[src/rtl/line_follow_ctrl.sv]
// Line-follower steering controller: debounced IR array -> weighted position error -> PD law.
// One control iteration per sample tick; a lost line steers hard toward the last side seen.
module line_follow_ctrl #(
    parameter int unsigned SENSORS      = 8,
    parameter int unsigned CLK_HZ       = 100_000_000,
    parameter int unsigned SAMPLE_HZ    = 1000,
    parameter int unsigned KP           = 4,
    parameter int unsigned KD           = 2,
    parameter int unsigned SERVO_CENTER = 128
) (
    input  logic               clk,
    input  logic               rst_n,
    input  logic [SENSORS-1:0] sensors,
    input  logic               enable,
    output logic [7:0]         servo,
    output logic               servo_valid,
    output logic               line_lost
);
    localparam int unsigned DIV = CLK_HZ / SAMPLE_HZ;
    localparam int unsigned DW  = $clog2(DIV);
    localparam int unsigned IW  = $clog2(SENSORS);
    localparam int unsigned CW  = $clog2(SENSORS + 1);

    localparam logic        [7:0]  Center8 = 8'(SERVO_CENTER);
    localparam logic signed [15:0] KpS     = 16'(KP);
    localparam logic signed [15:0] KdS     = 16'(KD);

    typedef enum logic [1:0] {StIdle, StAccum, StCalc, StOut} state_e;

    logic [SENSORS-1:0] meta_q, sync_q, raw_prev_q, filt_q, stable;
    logic [DW-1:0]      div_q, div_d;
    logic               tick;

    state_e             state_q;
    logic [IW-1:0]      idx_q;
    logic [CW-1:0]      cnt_q;
    logic signed [7:0]  sum_q, e_q, e_prev_q, weight, e_calc;
    logic signed [15:0] corr_q, corr_calc, e_ext, ep_ext;
    logic signed [16:0] target;
    logic [7:0]         clamped;
    logic signed [1:0]  last_dir_q;
    logic               lost_path_q;
    logic [7:0]         servo_q;
    logic               valid_q, lost_q;

    // Sample divider: only runs while enabled, parked at zero otherwise.
    always_comb begin
        tick  = enable && (div_q == DW'(DIV - 1));
        div_d = div_q + 1'b1;
        if (!enable || tick) begin
            div_d = '0;
        end
    end

    // A bit only moves into the filter once two consecutive ticks agree on it.
    assign stable = ~(sync_q ^ raw_prev_q);

    always_ff @(posedge clk) begin
        if (!rst_n) begin
            meta_q     <= '0;
            sync_q     <= '0;
            raw_prev_q <= '0;
            filt_q     <= '0;
            div_q      <= '0;
        end else begin
            meta_q <= sensors;
            sync_q <= meta_q;
            div_q  <= div_d;
            if (tick) begin
                raw_prev_q <= sync_q;
                filt_q     <= (filt_q & ~stable) | (sync_q & stable);
            end
        end
    end

    always_comb begin
        weight = 8'(2 * int'(idx_q) - int'(SENSORS) + 1);
        e_calc = sum_q;
        if (cnt_q == CW'(SENSORS)) begin
            e_calc = '0;
        end
        e_ext     = {{8{e_calc[7]}}, e_calc};
        ep_ext    = {{8{e_prev_q[7]}}, e_prev_q};
        corr_calc = KpS * e_ext + KdS * (e_ext - ep_ext);
        target    = {corr_q[15], corr_q} + 17'(SERVO_CENTER);
        clamped   = target[7:0];
        if (target < 0) begin
            clamped = 8'd0;
        end else if (target > 17'sd255) begin
            clamped = 8'd255;
        end
    end

    always_ff @(posedge clk) begin
        if (!rst_n) begin
            state_q     <= StIdle;
            idx_q       <= '0;
            cnt_q       <= '0;
            sum_q       <= '0;
            e_q         <= '0;
            e_prev_q    <= '0;
            corr_q      <= '0;
            last_dir_q  <= '0;
            lost_path_q <= 1'b0;
            servo_q     <= Center8;
            valid_q     <= 1'b0;
            lost_q      <= 1'b0;
        end else if (!enable) begin
            state_q  <= StIdle;
            servo_q  <= Center8;
            e_prev_q <= '0;
            valid_q  <= 1'b0;
        end else begin
            valid_q <= 1'b0;
            unique case (state_q)
                StIdle: begin
                    if (tick) begin
                        state_q <= StAccum;
                        idx_q   <= '0;
                        cnt_q   <= '0;
                        sum_q   <= '0;
                    end
                end
                StAccum: begin
                    if (filt_q[idx_q]) begin
                        sum_q <= sum_q + weight;
                        cnt_q <= cnt_q + 1'b1;
                    end
                    idx_q <= idx_q + 1'b1;
                    if (idx_q == IW'(SENSORS - 1)) begin
                        state_q <= StCalc;
                    end
                end
                StCalc: begin
                    e_q         <= e_calc;
                    corr_q      <= corr_calc;
                    lost_path_q <= (cnt_q == '0);
                    state_q     <= StOut;
                end
                StOut: begin
                    valid_q <= 1'b1;
                    lost_q  <= lost_path_q;
                    state_q <= StIdle;
                    if (lost_path_q) begin
                        if (last_dir_q < 0) begin
                            servo_q <= 8'd0;
                        end else if (last_dir_q > 0) begin
                            servo_q <= 8'd255;
                        end else begin
                            servo_q <= Center8;
                        end
                    end else begin
                        servo_q    <= clamped;
                        e_prev_q   <= e_q;
                        last_dir_q <= e_q[7] ? 2'sb11 : ((e_q != 0) ? 2'sb01 : 2'sb00);
                    end
                end
                default: state_q <= StIdle;
            endcase
        end
    end

    assign servo       = servo_q;
    assign servo_valid = valid_q;
    assign line_lost   = lost_q;

endmodule

[config.mk]
export PLATFORM = asap7
export DESIGN_NAME = line_follow_ctrl
export DESIGN_NICKNAME = d
export VERILOG_FILES = /design/src/rtl/line_follow_ctrl.sv
export SDC_FILE = /design/constraint.sdc
export NUM_CORES = 1
export LEC_CHECK = 0
export BUFFER_PORTS_ARGS = -buffer_cell BUFx4_ASAP7_75t_R
export CAP_MARGIN = 20
export CORE_ASPECT_RATIO = 0.5
export CORE_MARGIN = 1
export CORE_UTILIZATION = 40
export CORNER = TC
export CTS_CLUSTER_DIAMETER = 50
export DETAILED_ROUTE_END_ITERATION = 6
export MAX_ROUTING_LAYER = M5
export SLEW_MARGIN = 20
export SYNTH_ARGS = -nofsm -noshare
export SYNTH_HDL_FRONTEND = slang
export SYNTH_SLANG_ARGS = --single-unit
export TNS_END_PERCENT = 1
[constraint.sdc]
# times in ps, capacitances in fF
create_clock -name clk -period 670 [get_ports clk]
set_clock_uncertainty 20 [all_clocks]
set_input_delay 134 -clock clk [delete_from_list [all_inputs] [get_ports clk]]
set_output_delay 134 -clock clk [all_outputs]
set_load 2 [all_outputs]
==> metrics.md, run 1 <==
| Metric | Value |
|---|---|
| Run status | `finished clean` |
| DP Wirelength | `959 um` |
| Largest net degree at the start of global routing | `54` |
| Global routing usage summed across all routing layers | `0.0832` |
| Post-route non-filler standard cell count | `696` |
| Total congestion overflow | `0` |
| Critical path fanouts, max | `12` |
| Unrepaired setup endpoints after global routing | `no` |
| Initial DRC count | `126` |
| Peak supply drop | `1400 uV` |
| Slowest cell on the critical path | `DFFHQNx1_ASAP7_75t_R` |
| Maximum Capacitance Violations | `0` |
| Routed wirelength normalized by instance count | `1.94 um` |
| Net total in the final layout | `between 600 and 700` |
| Timing-limited maximum frequency | `1.75 GHz` |
| Switching power summed over all nets | `76.1 uW` |
| Instance count of the mapped netlist | `610` |
| Remaining DRCs | `0` |
| Post-Synthesis Mean Instance Area | `0.131 um2` |
| Sink Count | `105` |
| Count of endpoints failing hold in the final timing report | `0` |
| # port buffers | `20` |
| Relative contribution of sequential cells to total power | `0.574` |
| Area enclosed by the die boundary | `roughly 260 um2` |
| Warning count from the yosys run | `1` |
| Count of inserted antenna diode cells | `0` |
| Final worst path period share | `0.853` |
| Stage delay of the slowest cell on the critical path | `79 ps` |
| Setup Fix Bufs, Post-CTS | `0` |
| Global-route wire length before repair | `around 2200 um` |
| Post-synthesis sequential element count | `105` |
| Num CTS Buffers | `9` |
| Internal power | `248 uW` |
| Leakage power summed over all cells | `88.7 nW` |
| Placer congestion estimate | `0.589` |
| Switch share | `0.235` |
| Share of synthesized area occupied by flip-flops and latches | `0.385` |
| Clock transition at the registers of the reported paths | `33 ps` |
| Number of fillers in the final layout | `944` |
| Fraction of final layout cells with drive strength greater than 1 | `0.340` |
| Transition time at the pin with the least slew margin | `200 ps` |
| Top cell by count, worst path | `XNOR2x2_ASAP7_75t_R` |
| Initial Utilization | `0.411` |
| Kind of start point of the critical path | `register` |
| Number of gates resized after CTS | `0` |
| Power per cell area | `3810 nW/um2` |
| Arrival time at the worst endpoint | `roughly 620 ps` |
| Max H-tree Level | `3` |
| Combinational fraction of design power | `0.024` |
| Setup-failing EPs final | `0` |
| First-pass detailed-route iteration total | `4` |
| Die boundary height | `12.0 um` |
| Core region area | `194 um2` |
| I/O Pins | `21` |
| Maximum number of buffers from clock root to sink | `2` |
| Number of global-route vias before repair | `between 4000 and 5000` |
| Antenna violation net count after detailed routing | `0` |
| Placed Cells | `678` |
| Crit Path Category | `register to register` |
| Per-cell via count in the routed design | `7.27` |
| DRT Wirelength | `about 1400 um` |
| Cell row count | `36` |
| Crit path time final | `roughly 570 ps` |
| Number of vias in the routed layout | `5061` |
| Required arrival time at the worst endpoint | `717 ps` |
| Number of slew-limit violations in the final report | `0` |
| Share of total power in the clock network | `0.401` |
| Mapped cell area | `79.6 um2` |
| Clock insertion delay at the later pin of the skew report | `70 ps` |
| Setup total negative slack | `0 ps` |
| Clock root buffer master | `BUFx4_ASAP7_75t_R` |
| Kind of path behind the tightest hold check | `register to register` |
| Number of distinct standard cells referenced by the synthesized netlist | `39` |
| Number of buffers inserted by hold repair at cts | `0` |
| CTS tree | `built` |
| Max-slew headroom | `0.375` |
| Area growth, synth to finish | `6.81%` |
| Die X-Extent | `22.0 um` |
| Type of element capturing the critical path | `register` |
| Number of nets in the synthesized netlist | `~630` |
| Cell-by-cell trace of the critical path | `NAND3x2 > NOR2x2 > OR2x6 > INVx3 > XNOR2x2 > XNOR2x2 > FAx1 > AND3x1 > OR5x1 > OR4x1 > AO22x1 > OA33x2 > AO221x1 > OA21x2` |
## per-layer routing
metal | routed length (um) | vias up | part of all wire | track usage
M1 | - | 2093 | - | -
M2 | 625 | 2783 | 0.46 | 0.157
M3 | 633 | 158 | 0.47 | 0.123
M4 | 70 | 27 | 0.052 | 0.0179
M5 | 20 | 0 | 0.015 | 0.0131
M6 | 0 | 0 | 0 | -
M7 | 0 | - | 0 | -
## area by class of cell
cell class / count / area (um2) / area share
sequential: 105 / 30.6 / 0.360
clock buffer: 11 / 1.79 / 0.0211
clock inverter: 5 / 0.962 / 0.0113
inverter: 67 / 2.96 / 0.0348
tap: 72 / 2.10 / 0.0247
multi-input combinational: 413 / 44.2 / 0.520
timing repair buffer: 23 / 2.42 / 0.0285
## cell usage in the layout, fill, tap and decap left out, types with 2 or more instances in the layout
cell | netlist | layout
AO21x1_ASAP7_75t_R | 29 | 29
AO22x1_ASAP7_75t_R | 7 | 7
AO211x2_ASAP7_75t_R | 2 | 2
OR2x2_ASAP7_75t_R | 21 | 21
NAND2x1_ASAP7_75t_R | 61 | 61
OAI21x1_ASAP7_75t_R | 6 | 6
OA21x2_ASAP7_75t_R | 40 | 40
INVx3_ASAP7_75t_R | 1 | 2
BUFx4_ASAP7_75t_R | 0 | 29
XOR2x2_ASAP7_75t_R | 4 | 4
AND2x2_ASAP7_75t_R | 31 | 31
AOI211x1_ASAP7_75t_R | 5 | 5
BUFx6f_ASAP7_75t_R | 0 | 2
BUFx24_ASAP7_75t_R | 0 | 2
OR4x1_ASAP7_75t_R | 2 | 2
AND4x1_ASAP7_75t_R | 15 | 15
XNOR2x1_ASAP7_75t_R | 3 | 3
NOR2x1_ASAP7_75t_R | 34 | 34
AND5x1_ASAP7_75t_R | 2 | 2
FAx1_ASAP7_75t_R | 5 | 5
AO221x1_ASAP7_75t_R | 12 | 12
OA211x2_ASAP7_75t_R | 42 | 42
OA33x2_ASAP7_75t_R | 2 | 2
OR3x1_ASAP7_75t_R | 20 | 20
DFFHQNx1_ASAP7_75t_R | 105 | 105
OR5x1_ASAP7_75t_R | 2 | 2
INVx1_ASAP7_75t_R | 66 | 66
MAJx2_ASAP7_75t_R | 2 | 2
XNOR2x2_ASAP7_75t_R | 23 | 23
AND3x1_ASAP7_75t_R | 29 | 29
AOI21x1_ASAP7_75t_R | 3 | 3
AO32x1_ASAP7_75t_R | 3 | 3
## synth_stat cells, drive strengths merged
| cell | number | area share |
|---|---|---|
| OA21 | 40 | 0.051 |
| OAI21 | 6 | 0.0088 |
| OA31 | 1 | 0.0027 |
| XOR2 | 4 | 0.0081 |
| AOI211 | 5 | 0.011 |
| INV | 67 | 0.037 |
| AO32 | 3 | 0.0044 |
| AOI221 | 1 | 0.0026 |
| NAND3 | 2 | 0.0057 |
| OA211 | 42 | 0.062 |
| AND4 | 15 | 0.019 |
| OR3 | 20 | 0.022 |
| OA33 | 2 | 0.0037 |
| NAND2 | 61 | 0.067 |
| OR2 | 22 | 0.025 |
| AND2 | 32 | 0.036 |
| DFFHQN | 105 | 0.38 |
| AO22 | 7 | 0.012 |
| NOR2 | 35 | 0.039 |
| AO221 | 12 | 0.022 |
| OAI22 | 1 | 0.0018 |
| OR4 | 2 | 0.0026 |
| OR5 | 2 | 0.0029 |
| BUF | 25 | 0.023 |
| AO21 | 29 | 0.032 |
| AND3 | 29 | 0.032 |
| AO211 | 2 | 0.0059 |
| MAJ | 2 | 0.0033 |
| AOI21 | 3 | 0.0044 |
| AND5 | 2 | 0.0029 |
| XNOR2 | 26 | 0.053 |
| FA | 5 | 0.013 |
## final timing paths
path | to | startpoint | slack (ps) | cells past startpoint
min reg2reg | sync_q[5]$_SDFF_PN0_ | meta_q[5]$_SDFF_PN0_ | 26 | 1
min | sync_q[5]$_SDFF_PN0_ | meta_q[5]$_SDFF_PN0_ | 26 | 1
max reg2reg | corr_q[10]$_SDFFE_PN0P_ | cnt_q[0]$_SDFFE_PN0P_ | 99 | 14
max | corr_q[10]$_SDFFE_PN0P_ | cnt_q[0]$_SDFFE_PN0P_ | 99 | 14
## through the flow
step	setup slack [ps]	total power [mW]	util	hold WS, ps	area [um2]
2_1_floorplan	145	0.200	-	28.9	79.6
3_3_place_gp	109	0.202	0.423	29.0	82.0
3_5_place_dp	103	0.202	0.423	29.2	82.0
4_1_cts	96.9	0.326	0.438	26.9	84.8
5_1_grt	80.0	0.332	0.439	28.5	85.0
6_report	98.5	0.324	0.439	25.6	85.0
## state kept, by name (all words and copies together), names as in the netlist
name,cells
corr_q,10
sync_q,8
last_dir_q,2
meta_q,8
e_q,8
servo_valid,1
servo,8
sum_q,8
line_lost,1
e_prev_q,8
idx_q,3
raw_prev_q,8
state_q,2
filt_q,8
lost_path_q,1
div_q,17
cnt_q,4
## power groups by stage
stage | Clock (mW) | Sequential [mW] | Combinational, mW
6_report | 0.130 | 0.186 | 0.00787
5_1_grt | 0.138 | 0.186 | 0.00832
4_1_cts | 0.133 | 0.186 | 0.00747
3_5_place_dp | 0 | 0.194 | 0.00746
3_3_place_gp | 0 | 0.194 | 0.00742
2_1_floorplan | 0 | 0.194 | 0.00561
## worst max-delay path: cells and delay by family, from the launching register on
kind | cells | cell delay, ps
buffers and inverters | 1 | 14
xor gates and xnor gates | 2 | 67
AOI/OAI and AO/OA | 4 | 130
and+or+nand+nor | 6 | 226
adders and majority gates | 1 | 31
DFF | 1 | 79
## cell families after synthesis
family	count (synthesis)	synth area share
buffers and inverters	92	0.0604
adder cells (fa/ha/maj)	7	0.0161
XOR/XNOR	30	0.0610
AO/OA/AOI/OAI	154	0.223
flip-flops	105	0.385
AND/OR/NAND/NOR	222	0.255
Power figures use the tool's default switching activity.
==> run 2, diff against run 1 <==
==> constraint.sdc (replaced) <==
# times in ps, capacitances in fF
create_clock -name clk -period 565 [get_ports clk]
set_clock_uncertainty 20 [all_clocks]
set_input_delay 113 -clock clk [delete_from_list [all_inputs] [get_ports clk]]
set_output_delay 113 -clock clk [all_outputs]
set_load 2 [all_outputs]
==> run 2 against run 1 <==
Against the previous run: final area down 0.87%; sequential share of layout area increased by 0.33 points; power up 9.1%; critical path type unchanged; combinational power up 11%; non-clock buffer count is the same; highest routed layer unchanged; wire length stayed put; clock-buffer cell count shrank 1; register-to-register slack got worse by 80 ps; final cell count is the same.
==> metrics.md, run 2 (synthesis results as in run 1) <==
| Metric | Value |
|---|---|
| Run status | `finished clean` |
| Worst r2r src | `cnt_q[0]$_SDFFE_PN0P_` |
| Leakage power summed over all cells | `approximately 90 nW` |
| Worst setup path startpoint | `cnt_q[0]$_SDFFE_PN0P_` |
| Kind of path behind the tightest hold check | `register to register` |
| Global routing usage summed across all routing layers | `0.0837` |
| Area enclosed by the die boundary | `263 um2` |
| Type of element capturing the critical path | `register` |
| DP Wirelength | `975 um` |
| Global-route wire length before repair | `~2200 um` |
| Flip-flop count of the largest register after layout | `17` |
| Clock root buffer master | `BUFx4_ASAP7_75t_R` |
| CTS tree | `built` |
| Max-slew headroom | `0.373` |
| Final worst path period share | `0.967` |
| Routed wirelength normalized by instance count | `about 1.9 um` |
| Pre-CTS setup slack | `around 24 ps` |
| Antenna violation net count after detailed routing | `0` |
| Power per cell area | `4190 nW/um2` |
| Setup-failing EPs final | `0` |
| Crit path time final | `547 ps` |
| Peak supply drop | `1680 uV` |
| Setup Fix Bufs, Post-CTS | `0` |
| Timing-limited maximum frequency | `1.83 GHz` |
| Net total in the final layout | `635` |
| Area growth, synth to finish | `5.88%` |
| # port buffers | `20` |
| Per-cell via count in the routed design | `7.27` |
| Die boundary height | `12.0 um` |
| DRT Wirelength | `roughly 1400 um` |
| Fraction of final layout cells with drive strength greater than 1 | `0.341` |
| Number of vias in the routed layout | `5062` |
| First-pass detailed-route iteration total | `4` |
| Number of slew-limit violations in the final report | `0` |
| Critical path fanouts, max | `7` |
| Arrival time at the worst endpoint | `595 ps` |
| Largest registers in the final layout | `div_q: 17 flops, corr_q: 10 flops` |
| Reg-to-Reg End | `corr_q[10]$_SDFFE_PN0P_` |
| Layout Utilization | `0.435` |
| Setup total negative slack | `0 ps` |
| Remaining DRCs | `0` |
| Unrepaired setup endpoints after global routing | `no` |
| Die X-Extent | `22.0 um` |
| Worst path setup slack after routing | `roughly 18 ps` |
| Count of inserted antenna diode cells | `0` |
| Num CTS Buffers | `9` |
| Initial DRC count | `132` |
| Placer congestion estimate | `about 0.6` |
| Max H-tree Level | `3` |
| Final Hold Slack | `25.1 ps` |
| Required arrival time at the worst endpoint | `613 ps` |
| Number of fillers in the final layout | `980` |
| Clock insertion delay at the later pin of the skew report | `70 ps` |
| Cell row count | `36` |
| Initial Utilization | `0.411` |
| Transition time at the pin with the least slew margin | `201 ps` |
| Core region area | `194 um2` |
| FF-to-FF setup slack | `18 ps` |
| Worst reg2reg path depth | `14` |
| Crit Path Category | `register to register` |
| Maximum number of buffers from clock root to sink | `2` |
| Register bank with the most flops | `div_q` |
| Area of the multi-input gates | `44.2 um2` |
| Kind of start point of the critical path | `register` |
| Most frequent cells in the layout | `DFFHQNx1_ASAP7_75t_R (104), INVx1_ASAP7_75t_R (66), NAND2x1_ASAP7_75t_R (61)` |
| Count of endpoints failing hold in the final timing report | `0` |
| I/O Pins | `21` |
| Storage element area | `30.6 um2` |
| Most common library cell in the layout ignoring fill and taps | `DFFHQNx1_ASAP7_75t_R` |
| Clock transition at the registers of the reported paths | `~34 ps` |
| Final total power | `354 uW` |
| Critical path destination | `corr_q[10]$_SDFFE_PN0P_` |
| Largest net degree at the start of global routing | `54` |
| Total congestion overflow | `0` |
| Maximum Capacitance Violations | `0` |
| Number of global-route vias before repair | `~4600` |
| Sink Count | `around 110` |
==> run 2: worst min path at each step <==
stage                          from                   end  slack (ps)  cells after the start
3_3_place_gp   meta_q[0]$_SDFF_PN0_  sync_q[0]$_SDFF_PN0_          29                      1
6_report       meta_q[5]$_SDFF_PN0_  sync_q[5]$_SDFF_PN0_          25                      1
4_1_cts        meta_q[5]$_SDFF_PN0_  sync_q[5]$_SDFF_PN0_          26                      1
3_5_place_dp   meta_q[6]$_SDFF_PN0_  sync_q[6]$_SDFF_PN0_          29                      1
5_1_grt        meta_q[3]$_SDFF_PN0_  sync_q[3]$_SDFF_PN0_          27                      1
2_1_floorplan  meta_q[0]$_SDFF_PN0_  sync_q[0]$_SDFF_PN0_          29                      1
==> run 2: metal layers <==
layer  GRT usage  part of all wire  wire [um]  up-vias
M1             -                 -          -     2093
M2         0.160              0.46        618     2773
M5        0.0144             0.017         23        0
M7             -                 0          0        -
M3         0.120              0.47        637      165
M6             -                 0          0        0
M4        0.0194             0.053         71       31
==> run 2: what timing repair did <==
action,CTS,global route
endpoints found under the setup margin,0,1
hold buffers,0,0
resized for setup,0,1
==> run 2: area by class of cell <==
class	count	area share
multi-input cells	413	0.524
flip-flops and latches	105	0.363
inverters	67	0.0351
repair buffers	23	0.0273
well taps	72	0.0249
clock inverters	6	0.0133
clock buffers	10	0.0118
==> run 2: critical path, stage by stage (launching register included) <==
cell	delay (ps)
DFFHQNx2_ASAP7_75t_R	81
NAND3x2_ASAP7_75t_R	34
NOR2x2_ASAP7_75t_R	17
OR2x6_ASAP7_75t_R	31
INVx3_ASAP7_75t_R	14
XNOR2x2_ASAP7_75t_R	37
XNOR2x2_ASAP7_75t_R	30
FAx1_ASAP7_75t_R	31
AND3x1_ASAP7_75t_R	27
OR5x1_ASAP7_75t_R	46
OR4x1_ASAP7_75t_R	42
AO22x1_ASAP7_75t_R	31
OA33x2_ASAP7_75t_R	43
AO221x1_ASAP7_75t_R	33
OA21x2_ASAP7_75t_R	25
==> run 2: power by group <==
group	switching (mW)	leakage, nW	total [mW]	internal (mW)
Sequential	0.00122	23.1	0.221	0.219
Clock	0.0848	2.12	0.124	0.0394
Combinational	0.00525	62.3	0.00876	0.00345
==> run 2: metrics by stage <==
step / instances / instance area, um2
floorplan: 610 / 79.6
global placement: 680 / 82.2
detailed placement: 680 / 82.2
CTS: 696 / 84.3
global route: 696 / 84.3
finish: 696 / 84.3
